===== src/rtl/timer_ctrl_if.sv =====
// -----------------------------------------------------------------------------
// timer_ctrl_if
// Bundle between the button debouncers / display multiplexer and the
// time-of-day controller.
//   btn_mode, btn_inc, btn_clr : single-cycle debounced button pulses
//   scan_clken                 : one-cycle enable for the display multiplexer
//   mode                       : 0=RUN, 1=SET_HR, 2=SET_MIN, 3=SET_SEC
//   sec0..hr1                  : active-low segment patterns {dp,g,f,e,d,c,b,a}
// Modports:
//   master : the side that issues button pulses and consumes the display signals
//   slave  : the controller itself
// -----------------------------------------------------------------------------
interface timer_ctrl_if;
   logic       btn_mode;
   logic       btn_inc;
   logic       btn_clr;
   logic       scan_clken;
   logic [1:0] mode;
   logic [7:0] sec0;
   logic [7:0] sec1;
   logic [7:0] min0;
   logic [7:0] min1;
   logic [7:0] hr0;
   logic [7:0] hr1;

   modport master (
      output btn_mode, btn_inc, btn_clr,
      input  scan_clken, mode, sec0, sec1, min0, min1, hr0, hr1
   );

   modport slave (
      input  btn_mode, btn_inc, btn_clr,
      output scan_clken, mode, sec0, sec1, min0, min1, hr0, hr1
   );
endinterface


===== src/rtl/timer_ctrl.sv =====
// -----------------------------------------------------------------------------
// timer_ctrl
// 24-hour HH:MM:SS time-of-day keeper in BCD with a button-driven set mode,
// producing six active-low 7-segment digit patterns and the scan enable pulse
// for the display multiplexer.
// Ports:
//   clk   : system clock
//   rstn  : asynchronous active-low reset
//   bus   : timer_ctrl_if.slave (button pulses in; scan_clken, mode, digits out)
// Parameters:
//   SEC_DIV   : clk cycles per 1 s tick
//   SCAN_DIV  : clk cycles per scan_clken pulse
//   BLINK_DIV : clk cycles per blink-phase toggle
// -----------------------------------------------------------------------------
module timer_ctrl #(
   parameter int SEC_DIV   = 100_000_000,
   parameter int SCAN_DIV  = 100_000,
   parameter int BLINK_DIV = 25_000_000
) (
   input  logic        clk,
   input  logic        rstn,
   timer_ctrl_if.slave bus
);

   localparam int SEC_W   = $clog2(SEC_DIV);
   localparam int SCAN_W  = $clog2(SCAN_DIV);
   localparam int BLINK_W = $clog2(BLINK_DIV);

   localparam logic [SEC_W-1:0]   SEC_MAX   = SEC_W'(SEC_DIV - 1);
   localparam logic [SCAN_W-1:0]  SCAN_MAX  = SCAN_W'(SCAN_DIV - 1);
   localparam logic [BLINK_W-1:0] BLINK_MAX = BLINK_W'(BLINK_DIV - 1);

   typedef enum logic [1:0] {
      RUN     = 2'd0,
      SET_HR  = 2'd1,
      SET_MIN = 2'd2,
      SET_SEC = 2'd3
   } state_t;

   state_t              state_reg;
   logic [SEC_W-1:0]    sec_cnt_reg, sec_cnt_next;
   logic [SCAN_W-1:0]   scan_cnt_reg, scan_cnt_next;
   logic                scan_clken_reg;
   logic [BLINK_W-1:0]  blink_cnt_reg;
   logic                blink_hidden_reg;
   // Digit order: 0=sec units, 1=sec tens, 2=min units, 3=min tens, 4=hr units, 5=hr tens.
   logic [5:0][3:0]     digit_reg, digit_next;

   logic                clr_acc;
   logic                mode_acc;
   logic                inc_acc;
   logic                tick;
   logic [1:0]          edit_field;
   logic [7:0]          seg [6];

   // Button priority: clr > mode > inc. Increment only has an effect while editing.
   assign clr_acc  = bus.btn_clr;
   assign mode_acc = bus.btn_mode & ~bus.btn_clr;
   assign inc_acc  = bus.btn_inc & ~bus.btn_clr & ~bus.btn_mode & (state_reg != RUN);

   // A button acting in RUN (clr or mode) swallows the tick of that cycle.
   assign tick = (state_reg == RUN) && (sec_cnt_reg == SEC_MAX) && !bus.btn_clr && !bus.btn_mode;

   // BCD +1 for a 00..59 field, wrapping to 00.
   function automatic logic [7:0] inc_bcd59(input logic [7:0] v);
      logic [7:0] r;
      if (v[3:0] != 4'd9)
         r = {v[7:4], v[3:0] + 4'd1};
      else if (v[7:4] != 4'd5)
         r = {v[7:4] + 4'd1, 4'd0};
      else
         r = 8'h00;
      return r;
   endfunction

   // BCD +1 for the 00..23 hour field, wrapping to 00.
   function automatic logic [7:0] inc_bcd23(input logic [7:0] v);
      logic [7:0] r;
      if (v == 8'h23)
         r = 8'h00;
      else if (v[3:0] != 4'd9)
         r = {v[7:4], v[3:0] + 4'd1};
      else
         r = {v[7:4] + 4'd1, 4'd0};
      return r;
   endfunction

   function automatic logic [7:0] seg_decode(input logic [3:0] d);
      logic [7:0] s;
      case (d)
         4'd0:    s = 8'hC0;
         4'd1:    s = 8'hF9;
         4'd2:    s = 8'hA4;
         4'd3:    s = 8'hB0;
         4'd4:    s = 8'h99;
         4'd5:    s = 8'h92;
         4'd6:    s = 8'h82;
         4'd7:    s = 8'hF8;
         4'd8:    s = 8'h80;
         4'd9:    s = 8'h90;
         default: s = 8'hFF;
      endcase
      return s;
   endfunction

   // ---------------------------------------------------------------- FSM
   always_ff @(posedge clk or negedge rstn) begin
      if (!rstn) begin
         state_reg <= RUN;
      end else if (mode_acc) begin
         case (state_reg)
            RUN:     state_reg <= SET_HR;
            SET_HR:  state_reg <= SET_MIN;
            SET_MIN: state_reg <= SET_SEC;
            default: state_reg <= RUN;
         endcase
      end
   end

   // ---------------------------------------------------------------- scan prescaler
   always_comb begin
      scan_cnt_next = (scan_cnt_reg == SCAN_MAX) ? '0 : scan_cnt_reg + 1'b1;
   end

   // Registered so the pulse lines up with the counter sitting at its last value.
   always_ff @(posedge clk or negedge rstn) begin
      if (!rstn) begin
         scan_cnt_reg   <= '0;
         scan_clken_reg <= 1'b0;
      end else begin
         scan_cnt_reg   <= scan_cnt_next;
         scan_clken_reg <= (scan_cnt_next == SCAN_MAX);
      end
   end

   // ---------------------------------------------------------------- second prescaler
   always_comb begin
      if (clr_acc || state_reg != RUN)
         sec_cnt_next = '0;
      else if (mode_acc)
         sec_cnt_next = sec_cnt_reg;          // held, not skipped
      else if (sec_cnt_reg == SEC_MAX)
         sec_cnt_next = '0;
      else
         sec_cnt_next = sec_cnt_reg + 1'b1;
   end

   always_ff @(posedge clk or negedge rstn) begin
      if (!rstn)
         sec_cnt_reg <= '0;
      else
         sec_cnt_reg <= sec_cnt_next;
   end

   // ---------------------------------------------------------------- time of day
   always_comb begin
      digit_next = digit_reg;
      if (clr_acc) begin
         digit_next = '0;
      end else if (tick) begin
         digit_next[1:0] = inc_bcd59(digit_reg[1:0]);
         if (digit_reg[1:0] == 8'h59) begin
            digit_next[3:2] = inc_bcd59(digit_reg[3:2]);
            if (digit_reg[3:2] == 8'h59)
               digit_next[5:4] = inc_bcd23(digit_reg[5:4]);
         end
      end else if (inc_acc) begin
         // Editing never carries into neighbouring fields.
         case (state_reg)
            SET_HR:  digit_next[5:4] = inc_bcd23(digit_reg[5:4]);
            SET_MIN: digit_next[3:2] = inc_bcd59(digit_reg[3:2]);
            SET_SEC: digit_next[1:0] = inc_bcd59(digit_reg[1:0]);
            default: ;
         endcase
      end
   end

   always_ff @(posedge clk or negedge rstn) begin
      if (!rstn)
         digit_reg <= '0;
      else
         digit_reg <= digit_next;
   end

   // ---------------------------------------------------------------- blink phase
   // Restarting on every accepted edit keeps the field visible right after a press.
   always_ff @(posedge clk or negedge rstn) begin
      if (!rstn) begin
         blink_cnt_reg    <= '0;
         blink_hidden_reg <= 1'b0;
      end else if (mode_acc || inc_acc) begin
         blink_cnt_reg    <= '0;
         blink_hidden_reg <= 1'b0;
      end else if (blink_cnt_reg == BLINK_MAX) begin
         blink_cnt_reg    <= '0;
         blink_hidden_reg <= ~blink_hidden_reg;
      end else begin
         blink_cnt_reg    <= blink_cnt_reg + 1'b1;
      end
   end

   // ---------------------------------------------------------------- digit outputs
   // Field being edited: 0=sec, 1=min, 2=hr; 3 matches no digit, so RUN never blanks.
   always_comb begin
      case (state_reg)
         SET_HR:  edit_field = 2'd2;
         SET_MIN: edit_field = 2'd1;
         SET_SEC: edit_field = 2'd0;
         default: edit_field = 2'd3;
      endcase
   end

   genvar gi;
   generate
      for (gi = 0; gi < 6; gi++) begin : g_digit
         localparam logic [1:0] FIELD = 2'(gi / 2);
         assign seg[gi] = (blink_hidden_reg && edit_field == FIELD) ? 8'hFF
                                                                    : seg_decode(digit_reg[gi]);
      end
   endgenerate

   assign bus.sec0       = seg[0];
   assign bus.sec1       = seg[1];
   assign bus.min0       = seg[2];
   assign bus.min1       = seg[3];
   assign bus.hr0        = seg[4];
   assign bus.hr1        = seg[5];
   assign bus.mode       = state_reg;
   assign bus.scan_clken = scan_clken_reg;

endmodule

===== src/flat_wrapper.sv =====
// flat-port wrapper written by rule: the top's interface ports become plain ports
module timer_ctrl_flat 
#(
   parameter int SEC_DIV   = 100_000_000,
   parameter int SCAN_DIV  = 100_000,
   parameter int BLINK_DIV = 25_000_000
)
  (clk, rstn, bus_btn_mode, bus_btn_inc, bus_btn_clr, bus_scan_clken, bus_mode, bus_sec0, bus_sec1, bus_min0, bus_min1, bus_hr0, bus_hr1);
  timer_ctrl_if bus_i ();
  input  logic clk;
  input  logic rstn;
  input wire logic [$bits(bus_i.btn_mode)-1:0] bus_btn_mode;
  input wire logic [$bits(bus_i.btn_inc)-1:0] bus_btn_inc;
  input wire logic [$bits(bus_i.btn_clr)-1:0] bus_btn_clr;
  output wire logic [$bits(bus_i.scan_clken)-1:0] bus_scan_clken;
  output wire logic [$bits(bus_i.mode)-1:0] bus_mode;
  output wire logic [$bits(bus_i.sec0)-1:0] bus_sec0;
  output wire logic [$bits(bus_i.sec1)-1:0] bus_sec1;
  output wire logic [$bits(bus_i.min0)-1:0] bus_min0;
  output wire logic [$bits(bus_i.min1)-1:0] bus_min1;
  output wire logic [$bits(bus_i.hr0)-1:0] bus_hr0;
  output wire logic [$bits(bus_i.hr1)-1:0] bus_hr1;
  assign bus_i.btn_mode = bus_btn_mode;
  assign bus_i.btn_inc = bus_btn_inc;
  assign bus_i.btn_clr = bus_btn_clr;
  assign bus_scan_clken = bus_i.scan_clken;
  assign bus_mode = bus_i.mode;
  assign bus_sec0 = bus_i.sec0;
  assign bus_sec1 = bus_i.sec1;
  assign bus_min0 = bus_i.min0;
  assign bus_min1 = bus_i.min1;
  assign bus_hr0 = bus_i.hr0;
  assign bus_hr1 = bus_i.hr1;
  timer_ctrl #(.SEC_DIV(SEC_DIV), .SCAN_DIV(SCAN_DIV), .BLINK_DIV(BLINK_DIV)) u_core (.clk(clk), .rstn(rstn), .bus(bus_i));
endmodule

===== config.mk =====
export PLATFORM = asap7
export DESIGN_NAME = timer_ctrl_flat
export DESIGN_NICKNAME = d
export VERILOG_FILES = /design/src/rtl/timer_ctrl_if.sv /design/src/rtl/timer_ctrl.sv /design/src/flat_wrapper.sv
export SDC_FILE = /design/constraint.sdc
export NUM_CORES = 1
export LEC_CHECK = 0
export ABC_CLOCK_PERIOD_IN_PS = 430
export BUFFER_PORTS_ARGS = -buffer_cell BUFx3_ASAP7_75t_R
export CORE_MARGIN = 1.2
export CORE_UTILIZATION = 31
export CORNER = BC
export DETAILED_ROUTE_END_ITERATION = 7
export GPL_TIMING_DRIVEN = 0
export PLACE_DENSITY = 0.46
export SYNTH_ARGS = -nofsm -noshare
export SYNTH_HDL_FRONTEND = slang
export SYNTH_SLANG_ARGS = --single-unit

===== constraint.sdc =====
# times in ps, capacitances in fF
create_clock -name clk -period 430 [get_ports clk]
set_clock_uncertainty 10 [all_clocks]
set_input_delay 21.5 -clock clk [delete_from_list [all_inputs] [get_ports clk]]
set_output_delay 21.5 -clock clk [all_outputs]
set_load 5 [all_outputs]

==> results of run 1 <==
[critical path: stages (launching register included)]
cell and delay [ps]:
DFFASRHQNx1 58, OR5x1 50, OR3x1 38, OR3x1 31, OR2x2 19, BUFx2 20, OR3x1 26, XOR2x2 26
AND2x2 14
[cell families (layout without fill, tap and decap cells)]
family,after synthesis,in the layout,synth area share
other,1,103,0.000495
buffers and inverters,99,170,0.0617
adder cells (fa/ha/maj),5,5,0.00742
AO/OA/AOI/OAI,129,129,0.151
flip-flops,97,97,0.416
AND/OR/NAND/NOR,287,287,0.300
XOR/XNOR,35,35,0.0637
[metrics by stage]
step	std cells	area [µm²]	utilization
finish	948	104	0.375
detailed placement	927	101	0.365
CTS	948	104	0.375
global route	948	104	0.375
global placement	926	101	0.364
floorplan	755	92.9	-
[cell usage after synthesis]
library cell  number  area, µm²
AND2x4             1      0.146
OR2x2             40       3.50
DFFASRHQNx1       97       36.8
AND4x1            12       1.22
MAJx2              5      0.656
OR4x1             29       2.96
NOR3x1             2      0.321
OA21x2            13       1.33
INVx1             60       2.62
AND2x2            38       3.32
XOR2x2            27       4.33
AO21x1            56       4.90
OR5x1              6      0.700
INVx2              1     0.0583
OR5x2              2      0.262
AO22x1             1      0.131
NOR2x1            15       1.31
XNOR2x1            1      0.175
AND5x2             1      0.292
OAI21x1           35       4.08
TIEHIx1            1     0.0437
OA211x2            9       1.05
OR4x2              1      0.117
OR3x1             37       3.24
OAI22x1            3      0.437
BUFx2             38       2.77
AOI21x1           10       1.17
AO221x1            1      0.146
OR3x4              1      0.131
AO32x1             1      0.117
OR3x2              1      0.102
AND3x1            60       5.25
XNOR2x2            7       1.12
NAND2x1           40       3.50
AND4x2             1      0.117
[final cells by class]
type | count | area (µm²)
multi-input combinational | 456 | 46.1
inverter | 61 | 2.68
sequential | 97 | 36.8
tap | 122 | 3.56
fill | 1387 | 173
buffer | 38 | 2.77
clock buffer | 9 | 0.919
timing repair buffer | 55 | 4.97
clock inverter | 7 | 1.41
tie | 103 | 4.51
[routing by layer]
layer	routed length [µm]	global-route usage	share of wire
M7	0	0	0
M5	38	0.0141	0.023
M4	84	0.0131	0.050
M3	855	0.117	0.51
M2	700	0.128	0.42
M6	0	0	0
[power by group through the flow]
| stage | Combinational, mW | Clock, mW | Sequential, mW |
|---|---|---|---|
| after floorplan | 0.227 | 0 | 0.240 |
| after global placement | 0.294 | 0 | 0.241 |
| after detailed placement | 0.298 | 0 | 0.242 |
| after CTS | 0.299 | 0.213 | 0.235 |
| after global routing | 0.311 | 0.222 | 0.236 |
| final | 0.297 | 0.206 | 0.235 |
[path summary, 6_finish.rpt]
kind | from | to | slack [ps] | cells past startpoint
max | u_core.blink_cnt_reg[0]$_DFF_PN0_ | u_core.blink_cnt_reg[24]$_DFF_PN0_ | 124 | 8
min | rstn | u_core.digit_reg[9]$_DFFE_PN0P_ | 3 | 5
max reg2reg | u_core.blink_cnt_reg[0]$_DFF_PN0_ | u_core.blink_cnt_reg[24]$_DFF_PN0_ | 124 | 8
min reg2reg | u_core.scan_cnt_reg[0]$_DFF_PN0_ | u_core.scan_cnt_reg[0]$_DFF_PN0_ | 36 | 0
max in group asynchronous | rstn | u_core.blink_cnt_reg[12]$_DFF_PN0_ | 338 | 5
min in group clk | bus_btn_clr | u_core.digit_reg[18]$_DFFE_PN0P_ | 7 | 4
==> results.md, run 1 <==
* Outcome: finished clean
* Fin crit period at 306 ps
* VDD IR max at 2.16 mV
* Area Growth Syn to Fin at 17.3%
* CTS tree: done
* Critical Path Fanout Max at 7
* Effective utilization at floorplan at 0.320
* Sequential area share after synthesis at 0.416
* Commonest non-fill, non-tap cell in the layout: TIEHIx1
* Via count at 6234
* Post-CTS Setup Repair Bufs at 0
* Fmax at 3270 MHz
* Combinational Power Share at 0.402
* Nets at roughly 830
* P_leak at 54.7 nW
* Final slew viol count at 0
* Final period util at 0.712
* Die area at 372 µm²
* Grt total ovfl at 0
* Slew HR at 0.483
* Clk pin slew, worst setup/hold paths at 26 ps
* Num rows at approximately 60
* Initial drt markers at 142
* Antenna fix cells at 0
* Hold slack at 2.79 ps
* Final HPWL DP at 1250 µm
* Mapped Avg Cell Area at 0.135 µm²
* Clock tree buffer depth at 2
* Clock network fraction of total power at 0.279
* Routed Antenna Nets at 0
* Synthesized flop and latch total at 97
* Vias in the first global route at about 6000
* Max cap viols at 0
* PwrDens at a little over 7000 mW/mm²
* Ports at 56
* Total power at 0.737 mW
* Cell area after synthesis at 88.4 µm²
* Pre-CTS WS at 130 ps
* WP data required at 459 ps
* Setup violators final at 0
* Post-Route Setup TNS at 0 ps
* Final RePlAce weighted congestion at between 0.5 and 0.6
* Clk Latency, worst-skew pair at a little over 50 ps
* Share of cells above drive strength 1 at 0.311
* Netlist cell types at 35
* Worst-Margin Slew at 166 ps
* Final hold viol count at 0
* Root Driver: BUFx4
* WS Path Type: register to register
* Die Span Y at 19.3 µm
* CP Launch Type: register
* TritonCTS Buffers at 9
* Die W at 19.3 µm
* Cell-internal power at 0.422 mW
* Area of the core at ~280 µm²
* Largest net degree at the start of global routing at 55
* Buffers on Ports at 49
* Routed wire per std cell at around 1.8 µm
* Drt drc at 0
* Psw at 0.315 mW
* Mapped Cells at between 600 and 700
* WL final at 1680 µm
* Post-cts hold buffer count at 5
* First-pass GRT wire length at approximately 2800 µm
* CP arrival at 335 ps
* Switching Fraction at 0.428
* TritonRoute pass-1 iters at 3
* Total clock sinks at 97
* Final worst setup slack at 124 ps
* H-Tree Depth at 3
* RSZ-0062 raised after global routing: false
* Crit end category: register
* GRT Util Overall at 0.0560
* Worst hold path type: primary input to asynchronous set/reset pin
* CTS resizes at 0
* Sequential power share at 0.318
* Most frequent cells in the layout: TIEHIx1 (103), DFFASRHQNx1 (97), AND3x1 (60), INVx1 (60), AO21x1 (56)
* Largest register FFs at 27
* Via/cell ratio at 6.58
* Synth warn at 1
No activity file was read; power rests on OpenSTA's default activity.
==> inputs of run 2 (changes only) <==
--- a/config.mk
+++ b/config.mk
@@ -5,7 +5,8 @@
 export SDC_FILE = /design/constraint.sdc
 export NUM_CORES = 1
 export LEC_CHECK = 0
-export ABC_CLOCK_PERIOD_IN_PS = 430
+export ABC_AREA = 1
+export ABC_CLOCK_PERIOD_IN_PS = 320
 export BUFFER_PORTS_ARGS = -buffer_cell BUFx3_ASAP7_75t_R
 export CORE_MARGIN = 1.2
 export CORE_UTILIZATION = 31
==> constraint.sdc (replaced) <==
# times in ps, capacitances in fF
create_clock -name clk -period 320 [get_ports clk]
set_clock_uncertainty 10 [all_clocks]
set_input_delay 16 -clock clk [delete_from_list [all_inputs] [get_ports clk]]
set_output_delay 16 -clock clk [all_outputs]
set_load 5 [all_outputs]
==> results.md, run 2 <==
* Outcome: finished clean
* Post-route insts no fill at 1143 (+21%)
* Clk Latency, worst-skew pair at 52 ps (about the same)
* Die Span Y at 20.7 µm (+7.3%)
* Worst reg2reg endpoint: u_core.sec_cnt_reg[26]$_DFFE_PN0P_
* Most frequent cells in the layout: INVx1 (118), TIEHIx1 (103), NOR2x1 (102), NAND2x1 (99), DFFASRHQNx1 (97)
* Clk pin slew, worst setup/hold paths at 23 ps (-3 ps)
* Drt drc at 0 (unchanged)
* Worst setup path startpoint: u_core.bus.mode[0]$_DFFE_PN0P_
* Via/cell ratio at 6.24 (-5.0%)
* P_leak at 62.8 nW (+15%)
* Ports at 56 (unchanged)
* Post-Route Setup TNS at 0 ps (unchanged)
* Nets at 1009 (+22%)
* RR Startpoint: u_core.sec_cnt_reg[3]$_DFFE_PN0P_
* PwrDens at 12600 mW/mm² (+77%)
* Cell-internal power at 0.774 mW (+84%)
* Share of cells above drive strength 1 at 0.253 (-0.0584)
* Antenna fix cells at 0 (unchanged)
* Post-Route Utilization at 0.362 (-0.0131)
* Number of fill cells at 1685 (+21%)
* Clock network fraction of total power at 0.182 (-0.097)
* Via count at 7137 (+14%)
* Root Driver: BUFx4
* Post-synth top cells: INVx1 (118), NOR2x1 (102), NAND2x1 (99), DFFASRHQNx1 (97), AO21x1 (68)
* CTS tree: done
* Sequential power share at 0.243 (-0.075)
* Setup violators final at 0 (unchanged)
* Dominant cell type by area after synthesis: DFFASRHQNx1
* CP endpoint: bus_min1[3]
* Combinational Power Share at 0.575 (+0.173)
* CP Launch Type: register
* WP data required at 294 ps (-165 ps)
* Initial drt markers at 119 (-16%)
* Ranking of synthesized cells by area: DFFASRHQNx1 (35%), NOR2x1 (8.6%), NAND2x1 (8.3%), AO21x1 (5.7%), INVx1 (5.0%)
* GRT Util Overall at 0.0587 (+0.00271)
* Synthesized flop and latch total at 97 (unchanged)
* RSZ-0062 raised after global routing: false
* Area Growth Syn to Fin at 15.1%
* H-Tree Depth at 3 (unchanged)
* Switching Fraction at 0.485 (+0.0575)
* Final hold viol count at 0 (unchanged)
* Fmax at 3600 MHz
* Largest net degree at the start of global routing at 53 (-3.6%)
* Area of the core at 330 µm² (+19%)
* Critical Path Fanout Max at 5 (-2)
* Post-synth ARST share at 1.00 (unchanged)
* WL final at 2020 µm (+21%)
* Netlist cell types at 38 (+8.6%)
* WS Path Type: register to primary output
* Max cap viols at 0 (unchanged)
* TritonRoute pass-1 iters at 3 (unchanged)
* Clock tree buffer depth at 2 (unchanged)
* Die W at 20.7 µm (+7.3%)
* TritonCTS Buffers at 9 (unchanged)
* Worst-Margin Slew at 183 ps (+17.5 ps)
* Crit end category: primary output
* Final RePlAce weighted congestion at 0.537 (+0.96%)
* Final HPWL DP at 1570 µm (+25%)
* Commonest non-fill, non-tap cell in the layout: INVx1
* FF-to-FF path depth at 9 (+1)
* Mapped Cells at 830 (+27%)
* Vias in the first global route at 6699 (+13%)
* Num rows at 67 (+9.8%)
* Total clock sinks at 97 (unchanged)
* Slew HR at 0.428 (-0.0548)
* Cell area after synthesis at 104 µm² (+17%)
* Buffers on Ports at 48 (-2.0%)
* Yosys top cell area share at 0.354 (-0.0619)
* Die area at 429 µm² (+15%)
* CTS resizes at 0 (unchanged)
* Most common cell in the netlist: INVx1
* Top FF cell, synth: DFFASRHQNx1
* Final period util at 0.869
* Synth warn at 1 (unchanged)
* Final slew viol count at 0 (unchanged)
* Routed wire per std cell at 1.77 µm (about the same)
* Psw at 0.729 mW (+130%)
* Largest register FFs at 27 (unchanged)
* Fin crit period at 278 ps
* First-pass GRT wire length at 3330 µm (+20%)
* Worst hold path type: primary input to register
* CP arrival at 252 ps (-83 ps)
* Placed Cells at 1115 (+20%)
* Sequential area share after synthesis at 0.354 (-0.0619)
* Grt total ovfl at 0 (unchanged)
* Routed Antenna Nets at 0 (unchanged)
* R2r setup slk at 67 ps (-57 ps)
* Effective utilization at floorplan at 0.314 (-0.00510)
* VDD IR max at 3.17 mV (+47%)
* Mapped Avg Cell Area at 0.125 µm² (-7.6%)
==> run 2: cell families (layout without fill, tap and decap cells) <==
family | after synthesis | count (layout) | synth area share
flip-flops | 97 | 97 | 0.354
other | 1 | 103 | 0.000421
buffers and inverters | 156 | 233 | 0.0791
AO/OA/AOI/OAI | 161 | 161 | 0.158
AND/OR/NAND/NOR | 401 | 401 | 0.387
XOR/XNOR | 14 | 14 | 0.0216
==> run 2: how the worst min path moves through the flow <==
stage / start / to / cells past startpoint
5_1_grt: bus_btn_clr / u_core.digit_reg[13]$_DFFE_PN0P_ / 5
3_3_place_gp: bus_btn_clr / u_core.digit_reg[2]$_DFFE_PN0P_ / 2
3_5_place_dp: rstn / u_core.scan_cnt_reg[10]$_DFF_PN0_ / 1
2_1_floorplan: rstn / u_core.blink_cnt_reg[0]$_DFF_PN0_ / 0
6_report: bus_btn_clr / u_core.digit_reg[13]$_DFFE_PN0P_ / 5
4_1_cts: bus_btn_clr / u_core.digit_reg[13]$_DFFE_PN0P_ / 5
==> run 2: per-layer routing <==
layer | wire (µm) | up-vias | track usage
M7 | 0 | - | 0
M1 | - | 2897 | -
M6 | 0 | 0 | 0
M4 | 60 | 36 | 0.00909
M5 | 50 | 0 | 0.0185
M3 | 947 | 156 | 0.111
M2 | 966 | 4048 | 0.149
==> run 2: power groups by stage <==
stage,logic [mW],registers [mW],clock network (mW)
floorplan,0.644,0.370,0
global placement,0.867,0.375,0
detailed placement,0.869,0.375,0
CTS,0.874,0.365,0.285
global route,0.902,0.369,0.300
finish,0.864,0.365,0.274
==> run 2: repair_timing <==
item | 4_1_cts | 5_1_grt
hold endpoints to repair | 65 | 0
setup buffers | 0 | 0
hold buffers | 12 | 0
==> run 2: worst max-delay path: stages (launching register included) <==
cell and delay [ps]:
DFFASRHQNx1 59, INVx2 20, NOR2x1 18, NAND2x1 17, AND2x2 20, INVx1 13, OA21x2 20, AO21x1 16
BUFx3 17
==> run 2: area by class of cell <==
cell class | instances | area (µm²) | share of cell area
clock buffers | 10 | 1.09 | 0.00915
well taps | 134 | 3.91 | 0.0327
tie cells | 103 | 4.51 | 0.0377
inverters | 135 | 6.17 | 0.0516
flip-flops and latches | 97 | 36.8 | 0.308
plain buffers | 21 | 2.04 | 0.0171
multi-input cells | 576 | 58.8 | 0.492
clock inverters | 6 | 0.802 | 0.00671
repair buffers | 61 | 5.39 | 0.0451
==> run 2: through the flow <==
step	power, mW	area (µm²)	setup WS, ps	hold slack [ps]
detailed placement	1.24	117	69.8	21.1
floorplan	1.01	108	85.6	-10.9
global placement	1.24	116	69.4	24.9
CTS	1.52	119	37.2	1.11
global route	1.57	119	29.9	2.55
finish	1.50	119	42.0	3.35
==> inputs of run 3 (changes only) <==
--- a/config.mk
+++ b/config.mk
@@ -8,6 +8,7 @@
 export ABC_AREA = 1
 export ABC_CLOCK_PERIOD_IN_PS = 320
 export BUFFER_PORTS_ARGS = -buffer_cell BUFx3_ASAP7_75t_R
+export CAP_MARGIN = 20
 export CORE_MARGIN = 1.2
 export CORE_UTILIZATION = 31
 export CORNER = BC
==> constraint.sdc (replaced) <==
# times in ps, capacitances in fF
create_clock -name clk -period 320 [get_ports clk]
set_clock_uncertainty 10 [all_clocks]
set_input_delay 64 -clock clk [delete_from_list [all_inputs] [get_ports clk]]
set_output_delay 64 -clock clk [all_outputs]
set_load 5 [all_outputs]
==> results.md, run 3 (synthesis results as in run 2) <==
* Outcome: finished clean
* Largest net degree at the start of global routing at 53 (unchanged)
* Most frequent cells in the layout: INVx1 (117), TIEHIx1 (103), NOR2x1 (102), NAND2x1 (99), DFFASRHQNx1 (97)
* Fin area at 119 µm² (-0.57%)
* VDD IR max at 3.17 mV (about the same)
* Worst-Margin Slew at 145 ps (-38.2 ps)
* Placed Cells at 1115 (unchanged)
* Routed wire per std cell at 1.77 µm (+0.18%)
* Largest register FFs at 27 (unchanged)
* Total power at 1.51 mW (+0.21%)
* FF-to-FF path depth at 9 (unchanged)
* Commonest non-fill, non-tap cell in the layout: INVx1
* Worst hold path type: primary input to asynchronous set/reset pin
* Via count at 7097 (-0.56%)
* Cells along the critical path: INVx2 -> NOR2x1 -> NAND2x1 -> AND2x2 -> INVx1 -> OA21x2 -> AO21x1 -> BUFx3
* Slew HR at 0.547 (+0.119)
* CP Launch Type: register
* Clock tree buffer depth at 2 (unchanged)
* PwrDens at 12700 mW/mm² (+0.79%)
* Worst reg2reg endpoint: u_core.sec_cnt_reg[26]$_DFFE_PN0P_
* Grt total ovfl at 0 (unchanged)
* Nets at 999 (-0.99%)
* Post-route insts no fill at 1133 (-0.87%)
* H-Tree Depth at 3 (unchanged)
* Final RePlAce weighted congestion at 0.537 (unchanged)
* Fmax at 3210 MHz (-11%)
* Clk Latency, worst-skew pair at 52 ps (about the same)
* Clk pin slew, worst setup/hold paths at 25 ps (+2 ps)
* Slowest CP cell: DFFASRHQNx1
* RSZ-0062 raised after global routing: true
* Area of the core at 330 µm² (unchanged)
* Total clock sinks at 97 (unchanged)
* Num rows at 67 (unchanged)
* Number of fill cells at 1687 (+0.12%)
* R2r setup slk at 67 ps (about the same)
* Max cap viols at 0 (unchanged)
* Area Growth Syn to Fin at 14.4%
* CTS tree: done
* Hold slack at 3.80 ps (+0.452 ps)
* CP arrival at 237 ps (-15 ps)
* Antenna fix cells at 0 (unchanged)
* Effective utilization at floorplan at 0.314 (unchanged)
* Die area at 429 µm² (unchanged)
* Final HPWL DP at 1570 µm (unchanged)
* Pre-CTS WS at 49.6 ps (-20.2 ps)
* Crit end category: primary output
* RR Startpoint: u_core.sec_cnt_reg[3]$_DFFE_PN0P_
* First-pass GRT wire length at 3310 µm (-0.69%)
* Setup violators final at 0 (unchanged)
* Final hold viol count at 0 (unchanged)
* Fin crit period at 311 ps (+33.3 ps)
* Placed Area at 117 µm² (unchanged)
* Final worst setup slack at 8.70 ps (-33.3 ps)
* Share of cells above drive strength 1 at 0.246 (-0.00648)
* Root Driver: BUFx4
* TritonRoute pass-1 iters at 3 (unchanged)
* Critical Path Fanout Max at 5 (unchanged)
* Via/cell ratio at 6.26 (+0.32%)
* P_leak at 62.4 nW (-0.66%)
* Drt drc at 0 (unchanged)
* Buffers on Ports at 48 (unchanged)
* Ports at 56 (unchanged)
* Initial drt markers at 107 (-10%)
* Final slew viol count at 0 (unchanged)
* GRT Util Overall at 0.0582 (-0.000462)
* TritonCTS Buffers at 9 (unchanged)
* WS Path Type: register to primary output
* Die W at 20.7 µm (unchanged)
* Slowest stage delay, CP at 49 ps (-10 ps)
* Vias in the first global route at 6638 (-0.91%)
* Final period util at 0.973 (+0.104)
* WP data required at 246 ps (-48 ps)
* WL final at 2010 µm (-0.69%)
* Routed Antenna Nets at 0 (unchanged)
* Post-cts hold buffer count at 0 (-12)
* Die Span Y at 20.7 µm (unchanged)
## run 3: changes by cell type in the layout (fill, tap and decap cells not counted), sizes merged
cell,previous run,this run
BUF,92,82
## run 3: how the worst max path moves through the flow
stage | from | end | depth (start not counted)
final | u_core.bus.mode[0]$_DFFE_PN0P_ | bus_min1[3] | 8
after global routing | u_core.bus.mode[0]$_DFFE_PN0P_ | bus_min1[3] | 8
after CTS | u_core.bus.mode[1]$_DFFE_PN0P_ | bus_min1[3] | 7
after detailed placement | u_core.bus.mode[0]$_DFFE_PN0P_ | bus_min1[3] | 8
after global placement | u_core.bus.mode[0]$_DFFE_PN0P_ | bus_min1[3] | 8
after floorplan | u_core.bus.mode[0]$_DFFE_PN0P_ | bus_min1[3] | 7
## run 3: final cells by class
cell class	count	area [µm²]	area share
multi-input cells	576	58.8	0.495
inverters	135	6.18	0.0520
tie cells	103	4.51	0.0379
flip-flops and latches	97	36.8	0.309
plain buffers	21	2.04	0.0172
clock buffers	10	1.09	0.00920
well taps	134	3.91	0.0329
clock inverters	6	0.802	0.00675
repair buffers	51	4.69	0.0395
## run 3: where the power goes
part,internal (mW),switching (mW)
registers,0.322,0.0394
clock network,0.0970,0.177
logic,0.358,0.513
total,0.777,0.730
## run 3: repair_timing
item                                    CTS  global route
endpoints found under the setup margin    1            11
gates resized for setup                   0             1
hold endpoints to repair                  0             0
setup buffers                             1             1
## run 3: routing by layer
metal | vias to the layer above | routed length [µm] | track usage
M4 | 38 | 66 | 0.00936
M1 | 2877 | - | -
M6 | 0 | 0 | 0
M2 | 4012 | 955 | 0.147
M3 | 170 | 936 | 0.110
M5 | 0 | 52 | 0.0185
M7 | - | 0 | 0
## run 3: critical path: cells and delay by family, from the launching register on
kind	cells	cell delay (ps)
simple gates	3	55
flops	1	49
buf+inv	3	45
compound gates	2	36
## run 3: through the flow
step	utilization	TNS, ps
floorplan	-	0
finish	0.360	0
detailed placement	0.354	0
global route	0.360	-1.95
CTS	0.360	0
global placement	0.353	0
